File: src/rtl/count_capture.sv
// Timestamp capture: synchronizes an asynchronous event strobe, and on each
// rising edge pushes the current count into a show-ahead FIFO with sticky overflow.
module count_capture #(
  parameter int DEPTH = 4,
  parameter int WIDTH = 16
) (
  input  logic                     clk,
  input  logic                     reset,
  input  logic [WIDTH-1:0]         count_in,
  input  logic                     event_in,
  output logic [WIDTH-1:0]         cap_data,
  output logic                     cap_valid,
  input  logic                     cap_ready,
  output logic [$clog2(DEPTH):0]   level,
  output logic                     overflow,
  input  logic                     clr_ovf
);

  localparam int AW = $clog2(DEPTH);
  localparam int LW = AW + 1;

  logic             s1_q, s2_q, s3_q;
  logic             edge_det;
  logic [AW-1:0]    wr_ptr_q, wr_ptr_d;
  logic [AW-1:0]    rd_ptr_q, rd_ptr_d;
  logic [LW-1:0]    level_q, level_d;
  logic             valid_q, valid_d;
  logic             ovf_q, ovf_d;
  logic             full, pop, wr_en;
  logic [WIDTH-1:0] mem_q [DEPTH];

  always_ff @(posedge clk or negedge reset) begin
    if (!reset) begin
      s1_q <= 1'b0;
      s2_q <= 1'b0;
      s3_q <= 1'b0;
    end else begin
      s1_q <= event_in;
      s2_q <= s1_q;
      s3_q <= s2_q;
    end
  end

  assign edge_det = s2_q & ~s3_q;
  assign full     = (level_q == LW'(DEPTH));
  assign pop      = valid_q & cap_ready;
  // A full FIFO still accepts the push when the head is leaving on the same edge.
  assign wr_en    = edge_det & (~full | pop);

  always_comb begin
    wr_ptr_d = wr_ptr_q;
    rd_ptr_d = rd_ptr_q;
    level_d  = level_q;
    ovf_d    = ovf_q;
    valid_d  = 1'b0;
    if (wr_en) wr_ptr_d = wr_ptr_q + AW'(1);
    if (pop)   rd_ptr_d = rd_ptr_q + AW'(1);
    case ({wr_en, pop})
      2'b10:   level_d = level_q + LW'(1);
      2'b01:   level_d = level_q - LW'(1);
      default: level_d = level_q;
    endcase
    if (clr_ovf)              ovf_d = 1'b0;
    if (edge_det && !wr_en)   ovf_d = 1'b1;
    // Valid trails the first write into an empty FIFO by one cycle but drops with the last pop.
    valid_d = (level_q != '0) && (level_d != '0);
  end

  always_ff @(posedge clk or negedge reset) begin
    if (!reset) begin
      wr_ptr_q <= '0;
      rd_ptr_q <= '0;
      level_q  <= '0;
      valid_q  <= 1'b0;
      ovf_q    <= 1'b0;
    end else begin
      wr_ptr_q <= wr_ptr_d;
      rd_ptr_q <= rd_ptr_d;
      level_q  <= level_d;
      valid_q  <= valid_d;
      ovf_q    <= ovf_d;
    end
  end

  always_ff @(posedge clk) begin
    if (wr_en) mem_q[wr_ptr_q] <= count_in;
  end

  assign cap_data  = mem_q[rd_ptr_q];
  assign cap_valid = valid_q;
  assign level     = level_q;
  assign overflow  = ovf_q;

endmodule

File: config.mk
export PLATFORM = ihp-sg13g2
export DESIGN_NAME = count_capture
export DESIGN_NICKNAME = d
export VERILOG_FILES = /design/src/rtl/count_capture.sv
export SDC_FILE = /design/constraint.sdc
export NUM_CORES = 1
export LEC_CHECK = 0
export ABC_AREA = 1
export ABC_CLOCK_PERIOD_IN_PS = 1200
export BUFFER_PORTS_ARGS = -buffer_cell sg13g2_buf_2
export CORE_MARGIN = 17
export CORE_UTILIZATION = 34
export CTS_CLUSTER_SIZE = 7
export DETAILED_ROUTE_END_ITERATION = 10
export MAX_ROUTING_LAYER = Metal4
export SLEW_MARGIN = 15
export SYNTH_ARGS = -nofsm -noshare
export SYNTH_HDL_FRONTEND = slang
export SYNTH_SLANG_ARGS = --single-unit
File: constraint.sdc
create_clock -name clk -period 1.2 [get_ports clk]
set_input_delay 0.18 -clock clk [delete_from_list [all_inputs] [get_ports clk]]
set_output_delay 0.18 -clock clk [all_outputs]
set_load 0.03 [all_outputs]
==> results of run 1 <==
## worst register-to-register path, stage by stage (launching register included)
cell and delay, ps:
sg13g2_dfrbpq_1 190, sg13g2_nand2_2 60, sg13g2_inv_2 40, sg13g2_nor2b_1 40, sg13g2_nand2_1 40, sg13g2_nand2_2 70
sg13g2_nor2_2 110, sg13g2_nand2_2 140, sg13g2_buf_1 160, sg13g2_o21ai_1 100
## path summary, 6_finish.rpt
kind	from	end	slack (ps)	depth (start not counted)
max in group asynchronous	reset	wr_ptr_q[1]	840	2
worst min register to register	s1_q	s2_q	190	0
min in group clk	count_in[10]	mem_q[0][10]	80	3
worst min-delay path	reset	overflow	50	1
worst max-delay path	rd_ptr_q[0]	cap_data[10]	-20	5
worst max register to register	cap_valid	mem_q[1][6]	100	9
## cell usage after synthesis
cell / instances
sg13g2_nor2_2: 2
sg13g2_nand2_2: 4
sg13g2_buf_1: 10
sg13g2_nor2_1: 4
sg13g2_a22oi_1: 16
sg13g2_inv_2: 1
sg13g2_xor2_1: 1
sg13g2_nor2b_1: 1
sg13g2_xnor2_1: 5
sg13g2_buf_4: 12
sg13g2_o21ai_1: 67
sg13g2_buf_2: 2
sg13g2_dfrbpq_1: 76
sg13g2_inv_1: 25
sg13g2_nand4_1: 1
sg13g2_nand2b_1: 2
sg13g2_a21oi_1: 33
sg13g2_nand3_1: 6
sg13g2_tiehi: 1
sg13g2_nand2_1: 103
## layout make-up
class	instances	area share (%)
Sequential cell	76	46.4
Inverter	26	1.92
Clock inverter	4	0.271
Timing Repair Buffer	97	14.3
Clock buffer	17	4.88
Multi-Input combinational cell	245	26.5
Tie cell	64	5.78
## kinds of logic after synthesis
| group | share of synthesized area [%] |
|---|---|
| compound gates | 17.3 |
| simple gates | 15.0 |
| other cells | 0.116 |
| flops | 59.7 |
| xor+xnor | 1.40 |
| buf+inv | 6.54 |
## sequential cells by signal, indices dropped and copies added (netlist names)
name,cells
s2_q,1
s1_q,1
level,3
cap_valid,1
s3_q,1
wr_ptr_q,2
overflow,1
mem_q,64
rd_ptr_q,2
## per-layer routing
layer	vias to the layer above	global-route usage (%)	wire length, µm
Metal2	1261	13.9	6180
Metal4	0	0	176
Metal1	1539	-	-
Metal3	37	9.16	5090
Metal5	-	-	0
## report_power, final
group,internal [mW],switching (mW)
Combinational,1.55,2.01
Sequential,5.05,0.423
Clock,1.01,0.662
Total,7.61,3.09
## per-stage QoR
stage                     util (%)  power [mW]  std cells  TNS (ps)  instance area (µm²)
after floorplan                  -        7.38        435         0                 6700
after global placement        40.4        8.44        496         0                 7210
after detailed placement      40.4        8.53        496         0                 7210
after CTS                     44.4        10.7        520      -526                 7920
after global routing          45.0        11.3        529     -1670                 8040
final                         45.0        10.7        529      -156                 8040
## timing repair
item	CTS	global route
gates resized for setup	43	10
hold buffers	2	0
endpoints found under the hold margin	2	0
setup endpoints to repair	16	44
pin swaps	7	8
setup buffers	1	9
==> run_summary.xml, run 1 <==
<?xml version="1.0" encoding="UTF-8"?>
<metrics>
  <group name="power_and_ir_drop">
    <metric name="vdd_ir_drop_max" unit="mV">36.1</metric>
    <metric name="cellPowerDensity" unit="nW/µm²">1330</metric>
    <metric name="static-leakage-power" unit="nW">651</metric>
  </group>
  <group name="sta">
    <metric name="count_of_final_setup_violators" unit="">12</metric>
    <metric name="hold_viol_final" unit="">0</metric>
    <metric name="min_period" unit="ps">1220</metric>
    <metric name="fin_worst_skew" unit="ps">1.84</metric>
    <metric name="max_freq" unit="MHz">819</metric>
    <metric name="grt_setup_unrepaired" unit="">yes</metric>
    <metric name="worst_hold_slack" unit="ps">48.0</metric>
    <metric name="maxSlewViolCount" unit="">0</metric>
    <metric name="fanout_violations" unit="">1</metric>
    <metric name="relSlewSlack" unit="%">90.1</metric>
    <metric name="final.period_utilization" unit="%">102</metric>
    <metric name="final.setup.worst_slack" unit="ps">-21.4</metric>
    <metric name="worst_slew_pin_slew" unit="ps">248</metric>
  </group>
  <group name="logic_synthesis">
    <metric name="synth.top_cell.area_share" unit="%">59.7</metric>
    <metric name="library_cells_used_by_synthesis" unit="">20</metric>
    <metric name="synth-seq-area-share" unit="%">59.7</metric>
    <metric name="synth.top_cells.by_area" unit="">sg13g2_dfrbpq_1, sg13g2_nand2_1, sg13g2_o21ai_1, sg13g2_a21oi_1, sg13g2_buf_4</metric>
    <metric name="synth.avg_cell_area" unit="µm²">16.8</metric>
    <metric name="synth_top_area_cell" unit="">sg13g2_dfrbpq_1</metric>
    <metric name="postSynthRegisterBits" unit="">76</metric>
    <metric name="netlist_area" unit="µm²">6240</metric>
    <metric name="ys.warnings.count" unit="">1</metric>
    <metric name="synthesis.instances" unit="">372</metric>
  </group>
  <group name="finish">
    <metric name="layout_commonest_cell" unit="">sg13g2_nand2_1</metric>
    <metric name="number_of_filler_instances_in_the_final_layout" unit="">1104</metric>
    <metric name="multi_input_comb_area" unit="µm²">2130</metric>
    <metric name="mostFrequentLayoutCells" unit="">sg13g2_nand2_1, sg13g2_dfrbpq_1, sg13g2_o21ai_1, sg13g2_tiehi, sg13g2_buf_2</metric>
    <metric name="layout.nets" unit="">548</metric>
    <metric name="area_delta_synth_final" unit="%">28.8</metric>
    <metric name="final-seq-area" unit="µm²">3730</metric>
    <metric name="antenna_fix_cells" unit="">0</metric>
    <metric name="post_route_cells_drive_above_1_share" unit="%">20.6</metric>
  </group>
  <group name="die">
    <metric name="floorplan_die_area" unit="µm²">28700</metric>
    <metric name="nWellTaps" unit="">0</metric>
    <metric name="initial_utilization" unit="%">35.0</metric>
    <metric name="core_area" unit="µm²">17800</metric>
    <metric name="die_w" unit="µm">169</metric>
    <metric name="io-pin-count" unit="">42</metric>
    <metric name="row_count" unit="">35</metric>
    <metric name="dieHeight" unit="µm">169</metric>
  </group>
  <group name="global_routing">
    <metric name="overflow" unit="">0</metric>
    <metric name="wire_length_of_the_first_global_routing_pass" unit="µm">18100</metric>
    <metric name="via_count_of_the_first_global_routing_pass" unit="">2873</metric>
    <metric name="grt_util_all_layers" unit="%">7.82</metric>
    <metric name="grt_antenna_before_repair" unit="">0</metric>
    <metric name="grt_max_degree" unit="">17</metric>
  </group>
  <group name="critical_path">
    <metric name="timing.critical_path.to_type" unit="">output port</metric>
    <metric name="slowest_delay" unit="ps">210</metric>
    <metric name="crit_fanout" unit="">8</metric>
    <metric name="start_kind" unit="">flop</metric>
    <metric name="worstPathBufferInverterCount" unit="">3</metric>
    <metric name="worst_path_dominant_cell_family" unit="">buffers and inverters</metric>
    <metric name="chain_of_cells_forming_the_critical_path" unit="">buf_8, buf_16, a21oi_1, a22oi_1, buf_2</metric>
    <metric name="cp_data_arrival_time" unit="ps">1040</metric>
    <metric name="worst_path_max_delay_cell" unit="">sg13g2_dfrbpq_2</metric>
    <metric name="class_of_the_most_critical_setup_path" unit="">reg2out</metric>
    <metric name="cp.required" unit="ps">1020</metric>
  </group>
  <group name="outcome">
    <metric name="outcome" unit="">finished, violations left</metric>
    <metric name="failed_checks" unit="">fanout limit, setup timing</metric>
  </group>
  <group name="routing">
    <metric name="remaining_drc_errors" unit="">0</metric>
    <metric name="via_count" unit="">2837</metric>
    <metric name="viasPerCell" unit="">5.36</metric>
    <metric name="final_antenna_net_count" unit="">0</metric>
    <metric name="drt-initial-drc-count" unit="">127</metric>
    <metric name="detail_routed_net_length_per_standard_cell" unit="µm">21.7</metric>
    <metric name="totalWireLength" unit="µm">11500</metric>
    <metric name="drt_first_pass_iters" unit="">4</metric>
  </group>
  <group name="clocking">
    <metric name="cts_made_buffers" unit="">17</metric>
    <metric name="latest_clock_arrival_within_the_worst_skew_pair" unit="ps">340</metric>
    <metric name="clock_tree.root_cell" unit="">sg13g2_buf_4</metric>
    <metric name="clockBufferDepth" unit="">2</metric>
    <metric name="number_of_clock_sinks" unit="">76</metric>
    <metric name="ctsHtreeMaxLevel" unit="">4</metric>
    <metric name="cts_tree" unit="">built</metric>
    <metric name="clk_pin_slew_worst_paths" unit="ps">30</metric>
  </group>
  <group name="placement">
    <metric name="pre_cts_ws" unit="ps">32.3</metric>
    <metric name="hpwlAfterDp" unit="µm">8510</metric>
    <metric name="io_buffers" unit="">41</metric>
    <metric name="placer_s_final_routability_congestion_estimate" unit="">0.572</metric>
  </group>
  <group name="flow_run">
    <metric name="cap_viol_max_count" unit="">0</metric>
  </group>
  <group name="min_path">
    <metric name="min_path_type" unit="">in2async</metric>
  </group>
</metrics>
No activity file was read; power rests on OpenSTA's default activity.
==> run 2, diff against run 1 <==
==> constraint.sdc (replaced) <==
create_clock -name clk -period 1.2 [get_ports clk]
set_input_delay 0.18 -clock clk [delete_from_list [all_inputs] [get_ports clk]]
set_output_delay 0.18 -clock clk [all_outputs]
set_load 0.005 [all_outputs]
==> run 2 against run 1 <==
Effect of this change:
- the flow still finishes with violations (fanout limit, setup timing)
- global-route usage about the same
- non-clock buffer count decreased by 7
- clock-buffer cell count unchanged
- total power decreased by 3.6%
- die area unchanged
- core utilization increased by 0.091 points
- critical path depth increased by 1
- final cell count decreased by 1.3%
- clock power about the same
- fmax decreased by 1.4%
==> run_summary.xml, run 2 (same netlist as run 1, synthesis figures left out) <==
<?xml version="1.0" encoding="UTF-8"?>
<metrics>
  <group name="global_routing">
    <metric name="grt_max_degree" unit="">17</metric>
    <metric name="via_count_of_the_first_global_routing_pass" unit="">2858</metric>
    <metric name="grt_antenna_before_repair" unit="">0</metric>
    <metric name="grt_use_metal2" unit="%">14.1</metric>
    <metric name="overflow" unit="">0</metric>
    <metric name="grt_util_all_layers" unit="%">7.86</metric>
    <metric name="gr-max-usage-layer" unit="">Metal2</metric>
    <metric name="globalRoutemetal4Util" unit="%">0</metric>
    <metric name="global_route.usage.metal3" unit="%">9.10</metric>
    <metric name="wire_length_of_the_first_global_routing_pass" unit="µm">18200</metric>
  </group>
  <group name="routing">
    <metric name="detail_routed_net_length_per_standard_cell" unit="µm">22.1</metric>
    <metric name="drt_first_pass_iters" unit="">4</metric>
    <metric name="metal2Wirelength" unit="µm">6220</metric>
    <metric name="final_antenna_net_count" unit="">0</metric>
    <metric name="drt-initial-drc-count" unit="">91</metric>
    <metric name="metal4WireLength" unit="µm">225</metric>
    <metric name="detailroute.wirelength.metal3" unit="µm">5090</metric>
    <metric name="totalWireLength" unit="µm">11500</metric>
    <metric name="viasPerCell" unit="">5.34</metric>
    <metric name="via_count" unit="">2786</metric>
    <metric name="remaining_drc_errors" unit="">0</metric>
  </group>
  <group name="sta">
    <metric name="final.setup.worst_slack" unit="ps">-39.1</metric>
    <metric name="worst_slew_pin_slew" unit="ps">225</metric>
    <metric name="final.period_utilization" unit="%">103</metric>
    <metric name="min_period" unit="ps">1240</metric>
    <metric name="grt_setup_unrepaired" unit="">yes</metric>
    <metric name="count_of_final_setup_violators" unit="">11</metric>
    <metric name="timing.setup.tns" unit="ps">-212</metric>
    <metric name="maxSlewViolCount" unit="">0</metric>
    <metric name="fin_worst_skew" unit="ps">4.90</metric>
    <metric name="fanout_violations" unit="">1</metric>
    <metric name="max_freq" unit="MHz">807</metric>
    <metric name="hold_viol_final" unit="">0</metric>
    <metric name="relSlewSlack" unit="%">91.0</metric>
  </group>
  <group name="critical_path">
    <metric name="crit_fanout" unit="">7</metric>
    <metric name="r2r-end" unit="">mem_q[0][4]</metric>
    <metric name="cp_data_arrival_time" unit="ps">1060</metric>
    <metric name="class_of_the_most_critical_setup_path" unit="">reg2out</metric>
    <metric name="rr_startpoint" unit="">cap_valid</metric>
    <metric name="start_kind" unit="">flop</metric>
    <metric name="cp.required" unit="ps">1020</metric>
    <metric name="timing.reg2reg.worst_path_depth" unit="">10</metric>
    <metric name="timing.critical_path.to_type" unit="">output port</metric>
    <metric name="reg2reg_slack" unit="ps">120</metric>
  </group>
  <group name="flow_run">
    <metric name="cap_viol_max_count" unit="">0</metric>
  </group>
  <group name="finish">
    <metric name="max_flop_register" unit="">mem_q</metric>
    <metric name="layout.nets" unit="">541</metric>
    <metric name="layout_commonest_cell" unit="">sg13g2_nand2_1</metric>
    <metric name="mostFrequentLayoutCells" unit="">sg13g2_nand2_1, sg13g2_dfrbpq_1, sg13g2_o21ai_1, sg13g2_tiehi, sg13g2_buf_2</metric>
    <metric name="antenna_fix_cells" unit="">0</metric>
    <metric name="post_route_cells_drive_above_1_share" unit="%">22.4</metric>
    <metric name="flip_flop_count_of_the_largest_register_all_copies_and_words_added" unit="">64</metric>
    <metric name="area_delta_synth_final" unit="%">29.0</metric>
  </group>
  <group name="outcome">
    <metric name="outcome" unit="">finished, violations left</metric>
    <metric name="failed_checks" unit="">fanout limit, setup timing</metric>
  </group>
  <group name="die">
    <metric name="row_count" unit="">35</metric>
    <metric name="nWellTaps" unit="">0</metric>
    <metric name="die_w" unit="µm">169</metric>
    <metric name="io-pin-count" unit="">42</metric>
    <metric name="floorplan_die_area" unit="µm²">28700</metric>
    <metric name="initial_utilization" unit="%">35.0</metric>
    <metric name="core_area" unit="µm²">17800</metric>
    <metric name="dieHeight" unit="µm">169</metric>
  </group>
  <group name="clocking">
    <metric name="latest_clock_arrival_within_the_worst_skew_pair" unit="ps">330</metric>
    <metric name="cts_tree" unit="">built</metric>
    <metric name="number_of_clock_sinks" unit="">76</metric>
    <metric name="ctsHtreeMaxLevel" unit="">4</metric>
    <metric name="cts_made_buffers" unit="">17</metric>
    <metric name="clockBufferDepth" unit="">2</metric>
    <metric name="clk_pin_slew_worst_paths" unit="ps">30</metric>
    <metric name="clock_tree.root_cell" unit="">sg13g2_buf_4</metric>
  </group>
  <group name="power_and_ir_drop">
    <metric name="vdd_ir_drop_max" unit="mV">12.0</metric>
    <metric name="static-leakage-power" unit="nW">655</metric>
    <metric name="cellPowerDensity" unit="nW/µm²">1280</metric>
  </group>
  <group name="placement">
    <metric name="hpwlAfterDp" unit="µm">8640</metric>
    <metric name="io_buffers" unit="">41</metric>
    <metric name="pre_cts_ws" unit="ps">25.3</metric>
    <metric name="placer_s_final_routability_congestion_estimate" unit="">0.575</metric>
  </group>
  <group name="min_path">
    <metric name="min_path_type" unit="">in2async</metric>
  </group>
</metrics>
[run 2: power breakdown]
| group | switching, mW | internal [mW] |
|---|---|---|
| Sequential | 0.435 | 5.05 |
| Clock | 0.663 | 1.01 |
| Combinational | 1.56 | 1.59 |
[run 2: per-layer routing]
metal | share of wire, % | up-vias
Metal5 | 0 | -
Metal4 | 2.0 | 0
Metal3 | 44 | 34
Metal2 | 54 | 1232
Metal1 | - | 1520
[run 2: worst max path at each step]
stage                start      endpoint  slack [ps]  depth (start not counted)
2_1_floorplan     level[1]  mem_q[0][11]         260                          9
3_3_place_gp     cap_ready   mem_q[1][2]          40                         10
3_5_place_dp     cap_ready   mem_q[1][9]          30                         10
4_1_cts        rd_ptr_q[0]  cap_data[14]         -50                          6
5_1_grt        rd_ptr_q[0]  cap_data[12]        -120                          6
6_report       rd_ptr_q[0]  cap_data[12]         -40                          6
[run 2: worst max-delay path: stages (launching register included)]
cell and delay (ps):
sg13g2_dfrbpq_2 220, sg13g2_buf_8 110, sg13g2_buf_16 80, sg13g2_buf_16 70, sg13g2_a21oi_2 50, sg13g2_a22oi_1 90, sg13g2_buf_2 110
[run 2: what timing repair did]
item	4_1_cts	5_1_grt
setup endpoints to repair	16	33
setup buffers	3	3
endpoints found under the hold margin	2	0
gates resized for setup	44	16
hold buffers	2	0
pin swaps	7	10
[run 2: through the flow]
step | hold slack (ps) | power [mW] | instances | area, µm² | util, %
final | 52.3 | 10.3 | 522 | 8050 | 45.1
after global routing | 21.3 | 10.9 | 522 | 8050 | 45.1
after CTS | 33.2 | 10.2 | 519 | 7940 | 44.5
after detailed placement | 188 | 8.05 | 493 | 7200 | 40.4
after global placement | 187 | 7.97 | 493 | 7200 | 40.4
after floorplan | 184 | 6.89 | 435 | 6700 | -
[run 2: area by class of cell]
type	instances	area, µm²
clock buffers	17	392
tie cells	64	464
repair buffers	90	1130
flip-flops and latches	76	3730
inverters	26	151
multi-input cells	245	2170
clock inverters	4	21.8
fillers	1104	9790
==> run 3, diff against run 2 <==
Settings changed: CORE_ASPECT_RATIO set to 1.4.
==> run 3 against run 2 <==
Effect of this change:
- the run ends with fanout limit unresolved
- wire length decreased by 0.46%
- critical endpoint is now cap_data[9]
- sequential power increased by 1%
- clock-buffer cell count unchanged
- register-to-register slack about the same
- critical path type unchanged
- die area increased by 0.46%
- sequential share of layout area decreased by 1.2 points
- final cell count decreased by 0.77%
==> run_summary.xml, run 3 (same netlist as run 1, synthesis figures left out) <==
<?xml version="1.0" encoding="UTF-8"?>
<metrics>
  <group name="outcome">
    <metric name="outcome" unit="">finished, violations left</metric>
    <metric name="failed_checks" unit="">fanout limit</metric>
  </group>
  <group name="routing">
    <metric name="metal4WireLength" unit="µm">147</metric>
    <metric name="metal2Wirelength" unit="µm">6730</metric>
    <metric name="viasPerCell" unit="">5.41</metric>
    <metric name="final_antenna_net_count" unit="">0</metric>
    <metric name="drt-initial-drc-count" unit="">128</metric>
    <metric name="detailroute.wirelength.metal3" unit="µm">4600</metric>
    <metric name="remaining_drc_errors" unit="">0</metric>
    <metric name="totalWireLength" unit="µm">11500</metric>
    <metric name="via_count" unit="">2800</metric>
    <metric name="drt_first_pass_iters" unit="">4</metric>
    <metric name="detail_routed_net_length_per_standard_cell" unit="µm">22.2</metric>
  </group>
  <group name="sta">
    <metric name="worst_hold_slack" unit="ps">29.1</metric>
    <metric name="final.period_utilization" unit="%">98.5</metric>
    <metric name="hold_viol_final" unit="">0</metric>
    <metric name="count_of_final_setup_violators" unit="">0</metric>
    <metric name="fanout_violations" unit="">1</metric>
    <metric name="timing.setup.tns" unit="ps">0</metric>
    <metric name="final.setup.worst_slack" unit="ps">17.8</metric>
    <metric name="worst_slew_pin_slew" unit="ps">241</metric>
    <metric name="relSlewSlack" unit="%">90.4</metric>
    <metric name="min_period" unit="ps">1180</metric>
    <metric name="max_freq" unit="MHz">846</metric>
    <metric name="maxSlewViolCount" unit="">0</metric>
    <metric name="fin_worst_skew" unit="ps">5.33</metric>
    <metric name="grt_setup_unrepaired" unit="">yes</metric>
  </group>
  <group name="flow_run">
    <metric name="cap_viol_max_count" unit="">0</metric>
  </group>
  <group name="clocking">
    <metric name="cts_made_buffers" unit="">17</metric>
    <metric name="number_of_clock_sinks" unit="">76</metric>
    <metric name="ctsHtreeMaxLevel" unit="">4</metric>
    <metric name="clk_pin_slew_worst_paths" unit="ps">30</metric>
    <metric name="latest_clock_arrival_within_the_worst_skew_pair" unit="ps">300</metric>
    <metric name="clock_tree.root_cell" unit="">sg13g2_buf_8</metric>
    <metric name="cts_tree" unit="">built</metric>
    <metric name="clockBufferDepth" unit="">2</metric>
  </group>
  <group name="die">
    <metric name="floorplan_die_area" unit="µm²">28900</metric>
    <metric name="nWellTaps" unit="">0</metric>
    <metric name="io-pin-count" unit="">42</metric>
    <metric name="core_area" unit="µm²">17600</metric>
    <metric name="initial_utilization" unit="%">35.4</metric>
    <metric name="row_count" unit="">41</metric>
    <metric name="die_w" unit="µm">149</metric>
    <metric name="dieHeight" unit="µm">194</metric>
  </group>
  <group name="critical_path">
    <metric name="timing.critical_path.to_type" unit="">output port</metric>
    <metric name="r2r-end" unit="">mem_q[1][11]</metric>
    <metric name="rr_startpoint" unit="">cap_valid</metric>
    <metric name="crit_fanout" unit="">7</metric>
    <metric name="timing.reg2reg.worst_path_depth" unit="">10</metric>
    <metric name="class_of_the_most_critical_setup_path" unit="">reg2out</metric>
    <metric name="cp_data_arrival_time" unit="ps">1000</metric>
    <metric name="start_kind" unit="">flop</metric>
    <metric name="cp.required" unit="ps">1020</metric>
    <metric name="reg2reg_slack" unit="ps">120</metric>
    <metric name="worstSetupStartpoint" unit="">rd_ptr_q[0]</metric>
    <metric name="crit_end" unit="">cap_data[9]</metric>
  </group>
  <group name="finish">
    <metric name="layout_commonest_cell" unit="">sg13g2_nand2_1</metric>
    <metric name="multi_input_comb_area" unit="µm²">2160</metric>
    <metric name="final-instance-count-excl-fill" unit="">518</metric>
    <metric name="finalInstanceArea" unit="µm²">8290</metric>
    <metric name="max_flop_register" unit="">mem_q</metric>
    <metric name="mostFrequentLayoutCells" unit="">sg13g2_nand2_1, sg13g2_dfrbpq_1, sg13g2_o21ai_1, sg13g2_tiehi, sg13g2_buf_2</metric>
    <metric name="finalCoreUtilization" unit="%">47.0</metric>
    <metric name="post_route_cells_drive_above_1_share" unit="%">22.6</metric>
    <metric name="number_of_filler_instances_in_the_final_layout" unit="">1068</metric>
    <metric name="layout.nets" unit="">537</metric>
    <metric name="final-seq-area" unit="µm²">3730</metric>
    <metric name="area_delta_synth_final" unit="%">32.8</metric>
    <metric name="antenna_fix_cells" unit="">0</metric>
    <metric name="flip_flop_count_of_the_largest_register_all_copies_and_words_added" unit="">64</metric>
  </group>
  <group name="placement">
    <metric name="pre_cts_ws" unit="ps">29.7</metric>
    <metric name="placer_s_final_routability_congestion_estimate" unit="">0.588</metric>
    <metric name="io_buffers" unit="">41</metric>
    <metric name="dp.cells" unit="">487</metric>
    <metric name="hpwlAfterDp" unit="µm">8410</metric>
    <metric name="detailed_place.area" unit="µm²">7160</metric>
  </group>
  <group name="power_and_ir_drop">
    <metric name="cellPowerDensity" unit="nW/µm²">1360</metric>
    <metric name="pwr-share-comb" unit="%">25.7</metric>
    <metric name="switchingPower" unit="mW">2.78</metric>
    <metric name="vdd_ir_drop_max" unit="mV">36.0</metric>
    <metric name="static-leakage-power" unit="nW">635</metric>
    <metric name="share_of_power_burned_in_the_clock_network" unit="%">25.1</metric>
    <metric name="seq_power_share" unit="%">49.2</metric>
    <metric name="totalPowerFinal" unit="mW">11.3</metric>
    <metric name="p_sw_share" unit="%">24.7</metric>
    <metric name="power.internal" unit="mW">8.48</metric>
  </group>
  <group name="min_path">
    <metric name="hold_start" unit="">clr_ovf</metric>
    <metric name="min_path_type" unit="">in2reg</metric>
  </group>
  <group name="global_routing">
    <metric name="via_count_of_the_first_global_routing_pass" unit="">2917</metric>
    <metric name="grt_antenna_before_repair" unit="">0</metric>
    <metric name="wire_length_of_the_first_global_routing_pass" unit="µm">18300</metric>
    <metric name="overflow" unit="">0</metric>
    <metric name="grt_util_all_layers" unit="%">8.02</metric>
    <metric name="grt_max_degree" unit="">17</metric>
  </group>
</metrics>
-- run 3: cell count changes in the layout (fill, tap and decap cells not counted), moves of 2 or more --
| cell | delta |
|---|---|
| sg13g2_a21oi_1 | +6 |
| sg13g2_a21oi_2 | -6 |
| sg13g2_buf_16 | +17 |
| sg13g2_buf_8 | -24 |
| sg13g2_buf_1 | +2 |
| sg13g2_dfrbpq_2 | +3 |
| sg13g2_nand2_2 | +7 |
| sg13g2_nand2_1 | -7 |
| sg13g2_dfrbpq_1 | -3 |
-- run 3: worst max-delay path, cell delays in order (launching register included) --
cell             delay, ps
sg13g2_dfrbpq_2        230
sg13g2_inv_4            60
sg13g2_buf_16           80
sg13g2_buf_16           70
sg13g2_nand2_2          40
sg13g2_a22oi_1         110
sg13g2_buf_2           110
-- run 3: layout make-up --
type	instances	share of cell area [%]
clock buffers	17	9.04
clock inverters	4	0.263
inverters	26	1.86
multi-input cells	245	26.1
flip-flops and latches	76	45.0
tie cells	64	5.61
repair buffers	86	12.1
-- run 3: power groups by stage --
| stage | Clock [mW] | Combinational, mW | Sequential (mW) |
|---|---|---|---|
| 6_report | 2.82 | 2.90 | 5.54 |
| 5_1_grt | 2.97 | 3.28 | 5.64 |
| 4_1_cts | 2.87 | 2.65 | 5.51 |
| 3_3_place_gp | 0 | 2.43 | 5.50 |
| 2_1_floorplan | 0 | 1.53 | 5.36 |
| 3_5_place_dp | 0 | 2.50 | 5.53 |
-- run 3: what timing repair did --
action	4_1_cts	5_1_grt
pin swaps	2	10
endpoints found under the setup margin	16	59
hold buffers	1	0
setup buffers	3	6
resized for setup	15	36
endpoints found under the hold margin	1	0
-- run 3: worst min path at each step --
stage | end | slack, ps | cells past startpoint
CTS | overflow | 9 | 2
global placement | s2_q | 200 | 0
floorplan | s2_q | 180 | 0
finish | overflow | 30 | 2
detailed placement | s2_q | 190 | 0
global route | overflow | 2 | 2
-- run 3: metal layers --
layer | vias to the layer above | part of all wire, % | track usage [%]
Metal2 | 1243 | 59 | 15.5
Metal3 | 38 | 40 | 8.42
Metal4 | 0 | 1.3 | 0
Metal5 | - | 0 | -
Metal1 | 1519 | - | -
